==> src/rtl/cpu_pkg.sv <==
// rtl/cpu_pkg.sv - shared constants, fetch FSM states and next-PC select encodings
package cpu_pkg;

   localparam logic [31:0] NOP_WORD          = 32'h0000_0000;
   localparam logic [31:0] RESET_PC          = 32'h0000_0000;
   localparam logic [31:0] HALT_WORD_DEFAULT = 32'h1000_FFFF;

   typedef enum logic [1:0] {
      ST_BOOT   = 2'd0,
      ST_RUN    = 2'd1,
      ST_HALTED = 2'd2
   } fetch_state_e;

   // Redirect priority, highest first: branch, jump, hold (stall/halt), sequential.
   typedef enum logic [1:0] {
      SEL_SEQ    = 2'd0,
      SEL_HOLD   = 2'd1,
      SEL_JUMP   = 2'd2,
      SEL_BRANCH = 2'd3
   } pc_sel_e;

   typedef enum logic [1:0] {
      IFID_HOLD   = 2'd0,
      IFID_LOAD   = 2'd1,
      IFID_BUBBLE = 2'd2
   } ifid_op_e;

   function automatic logic [31:0] word_align(input logic [31:0] addr);
      return {addr[31:2], 2'b00};
   endfunction

endpackage

==> src/rtl/pc_next_sel.sv <==
// rtl/pc_next_sel.sv - combinational next-PC, IF/ID load/bubble and next-state selector
module pc_next_sel
   import cpu_pkg::*;
#(
   parameter logic [31:0] HALT_WORD = HALT_WORD_DEFAULT
) (
   input  fetch_state_e state_i,
   input  logic [31:0]  pc_i,
   input  logic [31:0]  imem_data_i,
   input  logic         stall_i,
   input  logic         jump_valid_i,
   input  logic [31:0]  jump_target_i,
   input  logic         br_taken_i,
   input  logic [31:0]  br_target_i,
   output logic [31:0]  pc_next_o,
   output logic [31:0]  pc_plus4_o,
   output ifid_op_e     ifid_op_o,
   output fetch_state_e state_next_o,
   output logic         stall_hold_o,
   output logic         redirect_o
);

   pc_sel_e sel;

   assign pc_plus4_o = pc_i + 32'd4;

   always_comb begin
      sel          = SEL_HOLD;
      ifid_op_o    = IFID_HOLD;
      state_next_o = state_i;
      stall_hold_o = 1'b0;
      redirect_o   = 1'b0;
      case (state_i)
         ST_BOOT: begin
            ifid_op_o    = IFID_BUBBLE;
            state_next_o = ST_RUN;
         end
         ST_RUN: begin
            if (br_taken_i) begin
               sel        = SEL_BRANCH;
               ifid_op_o  = IFID_BUBBLE;
               redirect_o = 1'b1;
            end else if (jump_valid_i) begin
               sel        = SEL_JUMP;
               ifid_op_o  = IFID_BUBBLE;
               redirect_o = 1'b1;
            end else if (stall_i) begin
               stall_hold_o = 1'b1;
            end else begin
               ifid_op_o = IFID_LOAD;
               // The halt word is still handed to ID; only the PC parks.
               if (imem_data_i == HALT_WORD) begin
                  state_next_o = ST_HALTED;
               end else begin
                  sel = SEL_SEQ;
               end
            end
         end
         ST_HALTED: begin
            ifid_op_o = IFID_BUBBLE;
            if (br_taken_i) begin
               sel          = SEL_BRANCH;
               redirect_o   = 1'b1;
               state_next_o = ST_RUN;
            end else if (jump_valid_i) begin
               sel          = SEL_JUMP;
               redirect_o   = 1'b1;
               state_next_o = ST_RUN;
            end
         end
         default: begin
            ifid_op_o    = IFID_BUBBLE;
            state_next_o = ST_BOOT;
         end
      endcase
   end

   always_comb begin
      pc_next_o = pc_i;
      case (sel)
         SEL_SEQ:    pc_next_o = pc_plus4_o;
         SEL_HOLD:   pc_next_o = pc_i;
         SEL_JUMP:   pc_next_o = word_align(jump_target_i);
         SEL_BRANCH: pc_next_o = word_align(br_target_i);
         default:    pc_next_o = pc_i;
      endcase
   end

endmodule

==> src/rtl/if_stage.sv <==
// rtl/if_stage.sv - MIPS fetch stage: PC, IF/ID register, halt FSM; FETCH_PERF_EN adds counters
module if_stage
   import cpu_pkg::*;
#(
   parameter logic [31:0] RESET_PC_P  = RESET_PC,
   parameter logic [31:0] HALT_WORD   = HALT_WORD_DEFAULT,
   parameter logic [31:0] NOP_WORD_P  = NOP_WORD
) (
   input  logic        clk,
   input  logic        reset,
   input  logic        step,
   input  logic        stall,
   input  logic        jump_valid,
   input  logic [31:0] jump_target,
   input  logic        br_taken,
   input  logic [31:0] br_target,
   output logic [31:0] imem_addr,
   input  logic [31:0] imem_data,
   output logic [31:0] pc,
   output logic [31:0] id_ins,
   output logic [31:0] id_pcp4,
   output logic        id_valid,
   output logic        kill_idex,
`ifdef FETCH_PERF_EN
   output logic [31:0] perf_fetch,
   output logic [31:0] perf_stall,
   output logic [31:0] perf_flush,
`endif
   output logic        halted
);

   fetch_state_e state_q, state_d;
   logic [31:0]  pc_q, pc_d;
   logic [31:0]  ins_q;
   logic [31:0]  pcp4_q;
   logic         valid_q;
   logic [31:0]  pc_plus4;
   ifid_op_e     ifid_op;
   logic         stall_hold;
   logic         redirect;

   pc_next_sel #(
      .HALT_WORD (HALT_WORD)
   ) u_pc_next_sel (
      .state_i       (state_q),
      .pc_i          (pc_q),
      .imem_data_i   (imem_data),
      .stall_i       (stall),
      .jump_valid_i  (jump_valid),
      .jump_target_i (jump_target),
      .br_taken_i    (br_taken),
      .br_target_i   (br_target),
      .pc_next_o     (pc_d),
      .pc_plus4_o    (pc_plus4),
      .ifid_op_o     (ifid_op),
      .state_next_o  (state_d),
      .stall_hold_o  (stall_hold),
      .redirect_o    (redirect)
   );

   always_ff @(posedge clk) begin
      if (reset) begin
         state_q <= ST_BOOT;
         pc_q    <= RESET_PC_P;
         ins_q   <= NOP_WORD_P;
         pcp4_q  <= 32'd0;
         valid_q <= 1'b0;
      end else if (step) begin
         state_q <= state_d;
         pc_q    <= pc_d;
         case (ifid_op)
            IFID_LOAD: begin
               ins_q   <= imem_data;
               pcp4_q  <= pc_plus4;
               valid_q <= 1'b1;
            end
            IFID_BUBBLE: begin
               ins_q   <= NOP_WORD_P;
               pcp4_q  <= 32'd0;
               valid_q <= 1'b0;
            end
            default: begin
               ins_q   <= ins_q;
               pcp4_q  <= pcp4_q;
               valid_q <= valid_q;
            end
         endcase
      end
   end

`ifdef FETCH_PERF_EN
   logic [31:0] perf_fetch_q, perf_stall_q, perf_flush_q;

   always_ff @(posedge clk) begin
      if (reset) begin
         perf_fetch_q <= 32'd0;
         perf_stall_q <= 32'd0;
         perf_flush_q <= 32'd0;
      end else if (step) begin
         if (ifid_op == IFID_LOAD) perf_fetch_q <= perf_fetch_q + 32'd1;
         if (stall_hold)           perf_stall_q <= perf_stall_q + 32'd1;
         if (redirect)             perf_flush_q <= perf_flush_q + 32'd1;
      end
   end

   assign perf_fetch = perf_fetch_q;
   assign perf_stall = perf_stall_q;
   assign perf_flush = perf_flush_q;
`endif

   assign imem_addr = pc_q;
   assign pc        = pc_q;
   assign id_ins    = ins_q;
   assign id_pcp4   = pcp4_q;
   assign id_valid  = valid_q;
   assign halted    = (state_q == ST_HALTED);
   assign kill_idex = step & br_taken;

endmodule

==> config.mk <==
export PLATFORM = asap7
export DESIGN_NAME = if_stage
export DESIGN_NICKNAME = d
export VERILOG_FILES = /design/src/rtl/cpu_pkg.sv /design/src/rtl/pc_next_sel.sv /design/src/rtl/if_stage.sv
export SDC_FILE = /design/constraint.sdc
export NUM_CORES = 1
export LEC_CHECK = 0
export BUFFER_PORTS_ARGS = -buffer_cell BUFx2_ASAP7_75t_R
export CAP_MARGIN = 20
export CORE_UTILIZATION = 45
export CORNER = BC
export CTS_BUF_LIST = BUFx8_ASAP7_75t_R BUFx16f_ASAP7_75t_R
export CTS_CLUSTER_DIAMETER = 20
export CTS_CLUSTER_SIZE = 8
export DETAILED_ROUTE_END_ITERATION = 10
export GPL_TIMING_DRIVEN = 0
export PLACE_DENSITY = 0.74
export SLEW_MARGIN = 30
export SYNTH_ARGS = -nofsm -noshare
export SYNTH_HDL_FRONTEND = slang
export SYNTH_SLANG_ARGS = --single-unit
export TNS_END_PERCENT = 50
==> constraint.sdc <==
# times in ps, capacitances in fF
create_clock -name clk -period 860 [get_ports clk]
set_input_delay 258 -clock clk [delete_from_list [all_inputs] [get_ports clk]]
set_output_delay 258 -clock clk [all_outputs]
set_load 2 [all_outputs]
==> asap7_excerpts/config.mk <==
# Excerpt of asap7/config.mk
# The design's config.mk overrides what is set with ?=.
export DONT_USE_CELLS          = *x1p*_ASAP7* *xp*_ASAP7*
export DONT_USE_CELLS          += SDF* ICG*
export IO_PLACER_H             ?= M4
export IO_PLACER_V             ?= M5
export PLACE_DENSITY ?= 0.60
export MIN_ROUTING_LAYER       ?= M2
export MIN_CLK_ROUTING_LAYER   ?= M4
export MAX_ROUTING_LAYER       ?= M7
==> asap7_excerpts/tech.lef <==
# Excerpt of asap7/lef/asap7_tech_1x_201209.lef
LAYER M2
  TYPE ROUTING ;
  DIRECTION HORIZONTAL ;
  WIDTH 0.018 ;
  PITCH 0.045 0.036 ;
END M2
LAYER M3
  TYPE ROUTING ;
  DIRECTION VERTICAL ;
  PITCH 0.036 ;
  WIDTH 0.018 ;
END M3
LAYER M4
  TYPE ROUTING ;
  DIRECTION HORIZONTAL ;
  PITCH 0.048 ;
  WIDTH 0.024 ;
END M4
LAYER M5
  TYPE ROUTING ;
  DIRECTION VERTICAL ;
  PITCH 0.048 ;
  WIDTH 0.024 ;
END M5
LAYER M6
  TYPE ROUTING ;
  DIRECTION HORIZONTAL ;
  PITCH 0.064 ;
  WIDTH 0.032 ;
END M6
LAYER M7
  TYPE ROUTING ;
  DIRECTION VERTICAL ;
  PITCH 0.064 ;
  WIDTH 0.032 ;
  TYPE ROUTING ;
  DIRECTION VERTICAL ;
END M7
# Excerpt of asap7/lef/asap7sc7p5t_28_R_1x_220121a.lef
SITE asap7sc7p5t
  CLASS CORE ;
  SIZE 0.054 BY 0.270 ;
END asap7sc7p5t
==> asap7_excerpts/setRC.tcl <==
# Excerpt of asap7/setRC.tcl
# kohm/um and fF/um, for estimates until the routed wires are extracted.
set_layer_rc -layer M2 -resistance 4.62311E-02 -capacitance 1.84542E-01
set_layer_rc -layer M3 -resistance 3.63251E-02 -capacitance 1.53955E-01
set_layer_rc -layer M4 -resistance 2.03083E-02 -capacitance 1.89434E-01
set_layer_rc -layer M5 -resistance 1.93005E-02 -capacitance 1.71593E-01
set_layer_rc -layer M6 -resistance 1.18619E-02 -capacitance 1.76146E-01
set_layer_rc -layer M7 -resistance 1.25311E-02 -capacitance 1.47030E-01
set_wire_rc -signal -resistance 3.23151E-02 -capacitance 1.73323E-01
set_wire_rc -clock -resistance 5.13971E-02 -capacitance 1.44549E-01
==> asap7_excerpts/cells.lib <==
/* Parts of the Liberty data used for synthesis and timing (excerpt, values as in the source). It
   holds, for a selection of cell families, the type with the most total area after synthesis. It
   also covers part of the worst setup path after layout. Some of that path's arcs have their delay
   table, with only the index points near the path's slews and loads. All files have the units and
   conditions of the first. Everything else is left out. */
/* asap7/lib/NLDM/asap7sc7p5t_INVBUF_RVT_FF_nldm_220122.lib.gz */
library (asap7sc7p5t_INVBUF_RVT_FF_nldm_211120) {
  delay_model : table_lookup;
  capacitive_load_unit (1,ff);
  leakage_power_unit : "1pW";
  time_unit : "1ps";
  voltage_unit : "1V";
  nom_temperature : 0;
  nom_voltage : 0.77;
  operating_conditions (PVT_0P77V_0C) {
    process : 1;
    temperature : 0;
    voltage : 0.77;
  }
  lu_table_template (delay_template_7x7_x1) {
    variable_1 : input_net_transition;
    variable_2 : total_output_net_capacitance;
  }
  cell (BUFx2_ASAP7_75t_R) {
    area : 0.0729;
    leakage_power () {
      value : 86.9786;
    }
    pin (Y) {
      direction : output;
      function : "A";
      timing () {
        related_pin : "A";
        timing_sense : positive_unate;
        timing_type : combinational;
        cell_rise (delay_template_7x7_x1) {
          index_1 ("5, 10, 20, 40");
          index_2 ("1.44, 2.88, 5.76, 11.52");
          values ( \
            "12.833, 15.1458, 19.2469, 27.0069", \
            "14.375, 16.6819, 20.7855, 28.5441", \
            "17.1077, 19.4002, 23.4934, 31.2509", \
            "20.8177, 23.184, 27.2907, 35.1222" \
          );
        }
      }
    }
    pin (A) {
      direction : input;
      capacitance : 0.577042;
    }
  }
}
/* asap7/lib/NLDM/asap7sc7p5t_SIMPLE_RVT_FF_nldm_211120.lib.gz */
library (asap7sc7p5t_SIMPLE_RVT_FF_nldm_250407) {
  lu_table_template (delay_template_7x7) {
    variable_1 : input_net_transition;
    variable_2 : total_output_net_capacitance;
  }
  cell (AND2x2_ASAP7_75t_R) {
    area : 0.08748;
    cell_leakage_power : 91.3895;
    leakage_power () {
      value : 91.3895;
    }
    pin (Y) {
      direction : output;
      function : "(A * B)";
      timing () {
        related_pin : "B";
        timing_sense : positive_unate;
        timing_type : combinational;
        cell_rise (delay_template_7x7) {
          index_1 ("20, 40, 80");
          index_2 ("1.44, 2.88");
          values ( \
            "18.674, 21.1732", \
            "22.2, 24.7497", \
            "26.787, 29.3834" \
          );
        }
      }
    }
    pin (A) {
      direction : input;
      capacitance : 0.565527;
    }
    pin (B) {
      direction : input;
      capacitance : 0.577011;
    }
  }
}
/* asap7/lib/NLDM/asap7sc7p5t_SEQ_RVT_FF_nldm_220123.lib */
library (asap7sc7p5t_SEQ_RVT_FF_nldm_220123) {
  cell (DFFHQNx1_ASAP7_75t_R) {
    area : 0.2916;
    leakage_power () {
      value : 150.698;
    }
    pin (QN) {
      direction : output;
      function : "IQN";
    }
    pin (CLK) {
      direction : input;
      capacitance : 0.52201;
    }
    pin (D) {
      direction : input;
      capacitance : 0.62135;
    }
    ff (IQN,IQNN) {
      clocked_on : "CLK";
      next_state : "!D";
    }
  }
}
# Cells and area after synthesis, for the excerpt's cell types
[synth_cell_usage]
columns = ["lib_cell", "n", "total_area_um2"]
rows = [
  ["DFFHQNx1", 95, 27.702],
  ["AND2x2", 65, 5.686],
  ["BUFx2", 75, 5.468],
  ["types not in the excerpt (32)", 462, 42.544],
  ["total", 697, 81.400],
]

# Cell delays on the worst setup path of the routed design
# Loads are pin plus wire capacitance. Wire resistance can move a delay away from a plain table lookup.
[layout_path_start]
path_kind = "input -> output"
input_arrival_ps = 258.0
[layout_arcs]
columns = ["lib_cell", "arc", "edge_in_out", "wire_delay_in_ps", "input_slew_ps", "fanout", "load_cap_fF", "cell_delay_ps"]
rows = [
  ["BUFx2", "A -> Y", "rise -> rise", 0.0, 0.1, 10, 8.03, 20.0],
  ["BUFx2", "A -> Y", "rise -> rise", 1.0, 28.5, 10, 9.38, 29.5],
  ["AND2x2", "B -> Y", "rise -> rise", 0.9, 32.7, 1, 1.10, 20.3],
  ["BUFx2", "A -> Y", "rise -> rise", 0.2, 8.0, 1, 2.22, 14.9],
]
[layout_path_end]
t_arrival_ps = 345.0
required_time_ps = 602.0
slack_ps = 257.0

==> reports/metrics.csv <==
metric,value,unit
synth warn,1,
Die Height,15.45,um
Layout Area Growth over Synthesis,26.26,%
Yosys top cell area share,34.03,%
Layout Nets,1035,
Syn Inst Count,697,
Required @ worst endpoint,602,ps
total power draw,403.5,uW
most frequent cell after synthesis,INVx1,
TritonRoute pass-1 iters,4,
CP max stage delay,29,ps
Clock Path Buffers,2,
post-CTS sizing,0,
TNS Setup,0,ps
"Period Utilization, post-route",70.12,%
"Max stage delay cell, worst path",BUFx2,
Num Clock Sinks,95,
setup violators final,0,
drt first-iter violations,132,
Rows,49,
routed wire length,2.247,mm
Hold Path Class,flop to flop,
grt ovf,0,
Die X,15.45,um
CORE AREA,177.2,um2
pwr/cell area,3926,nW/um2
Via density,6.694,
CTS tree,built,
Post-Syn Area per Cell,0.1168,um2
crit-path most repeated cell,BUFx2,
worst slew pin tran,57.93,ps
peak supply drop,0.001134,V
Crit Path Class,primary input to output pin,
CP max FO,10,
DRC errors left,0,
"CP delay by family, top",buffers and inverters,
setup bufs post-CTS,0,
register area share after synthesis,34.03,%
Detail Placement HPWL,1.790,mm
"Clk Latency, worst-skew pair",43,ps
H-Tree Depth,3,
Initial Utilization,45.94,%
crit path buf inv count,3,
arrival time worst endpoint,345,ps
CTS Hold Bufs,0,
status,completed,
TritonCTS buffer count,9,
LEAKAGE,0.06724,uW
first-pass GRT wire length,3.344,mm
routed len/inst,2.171,um
Area contributors post-synth,"DFFHQNx1, AND2x2, BUFx2, INVx1, NOR2x1",
Peak Freq,1658,MHz
critical-path cell list,BUFx2 -> BUFx2 -> AND2x2 -> BUFx2,
top_reg_cell synth,DFFHQNx1,
GP Congestion,0.5745,
"flops & latches, synth",95,
I/O Buffers,220,
ratio of cells with drive above 1 in the final layout,49.73,%
relative slew slack,81.90,%
number of distinct library cells after synthesis,35,
global-route usage over all layers,11.14,%
final slew viol count,0,
via count of the first global-routing pass,6377,
synthesized cell area,81.40,um2
clock skew,2.914,ps
DR vias,6928,
largest net degree at the start of global routing,16,
Setup crit start kind,primary input,
Diodes inserted,0,
Final Hold Fails,0,
IO Count,233,
WHS,45.28,ps
Root Buffer,BUFx8,
fin crit period,603.0,ps
RSZ-0062 raised after global routing,no,
Die ar.,238.7,um2
largest area contributor in the netlist,DFFHQNx1,
CP endpoint kind,output pin,
clock slew at reported path FFs,15,ps
# Max-Cap Violations,0,
post-route ant nets,0,
ys async rst share,0,%
"top cells by count, synth","INVx1, DFFHQNx1, BUFx2",
## sequential cells by signal, indices dropped and copies added, names as in the netlist
| register | cells |
|---|---|
| imem_addr | 30 |
| id_valid | 1 |
| id_pcp4 | 30 |
| state_q | 2 |
| id_ins | 32 |
## metal layers
layer | routed length, um | track usage (%) | vias up
M7 | 0 | 0 | -
M6 | 0 | 0 | 0
M5 | 160 | 5.151 | 0
M4 | 240 | 3.619 | 142
M3 | 974 | 20.34 | 534
M2 | 872 | 25.66 | 3526
M1 | - | - | 2726
## cell families (layout without fill, tap and decap cells)
group	Yosys count	count (layout)	synth area share, %
buffers and inverters	193	428	13.54
AND/OR/NAND/NOR	230	230	25.61
flip-flops	95	95	34.03
AO/OA/AOI/OAI	159	159	23.00
XOR/XNOR	19	19	3.761
other	1	6	0.05373
## path summary, 6_finish.rpt
| path | from | to | slack [ps] | cells past startpoint |
|---|---|---|---|---|
| max reg2reg | imem_addr[5]$_SDFFE_PP0P_ | imem_addr[29]$_SDFFE_PP0P_ | 556 | 8 |
| min | imem_addr[4]$_SDFFE_PP0P_ | imem_addr[4]$_SDFFE_PP0P_ | 45 | 1 |
| min reg2reg | imem_addr[4]$_SDFFE_PP0P_ | imem_addr[4]$_SDFFE_PP0P_ | 45 | 1 |
| max | step | kill_idex | 257 | 4 |
## placed cells by master, fill, tap and decap left out
cell,Yosys,routed
AND2x2,65,65
AOI21x1,1,1
NAND2x1,32,32
INVx3,0,2
AND3x1,14,14
AO21x1,43,43
BUFx3,2,2
OR4x2,3,3
BUFx16f,0,1
AOI221x1,4,4
OR2x4,1,1
OR2x2,5,5
AO33x2,1,1
OR5x2,1,1
INVx1,113,113
AOI211x1,9,9
NOR3x1,1,1
BUFx6f,3,3
XNOR2x1,1,1
OR3x2,1,1
OR3x4,2,2
INVx2,0,2
OA211x2,20,20
OA21x2,28,28
OA22x2,6,6
NOR2x1,51,51
TIELOx1,1,6
XNOR2x2,18,18
BUFx2,75,295
OAI21x1,11,11
OAI22x1,22,22
OR3x1,32,32
AO221x1,4,4
INVx5,0,1
OR5x1,5,5
AO32x1,10,10
OR4x1,10,10
BUFx8,0,9
AND4x1,7,7
DFFHQNx1,95,95
## final cells by class
cell class | instances | area (um2)
plain buffers | 80 | 6.080
tie cells | 6 | 0.2624
clock inverters | 5 | 0.3645
fillers | 1018 | 74.40
clock buffers | 10 | 1.895
multi-input cells | 408 | 42.63
repair buffers | 220 | 16.04
well taps | 98 | 2.858
flip-flops and latches | 95 | 27.70
inverters | 113 | 4.943
## report_power, final
part	internal [uW]	switching (uW)	leakage, uW	total, uW
logic	47.2	51.1	0.0497	98.4
clock network	60.7	61.4	0.00194	122
registers	176	7.51	0.0156	183
## through the flow
step	setup WS, ps	utilization, %	instances	area, um2
2_1_floorplan	282.0	-	702	81.62
3_3_place_gp	257.8	56.73	1020	100.5
3_5_place_dp	257.2	56.73	1020	100.5
4_1_cts	257.5	58.01	1035	102.8
5_1_grt	255.9	58.01	1035	102.8
6_report	257.0	58.01	1035	102.8
Note: power is estimated with default switching activity, not from simulation.
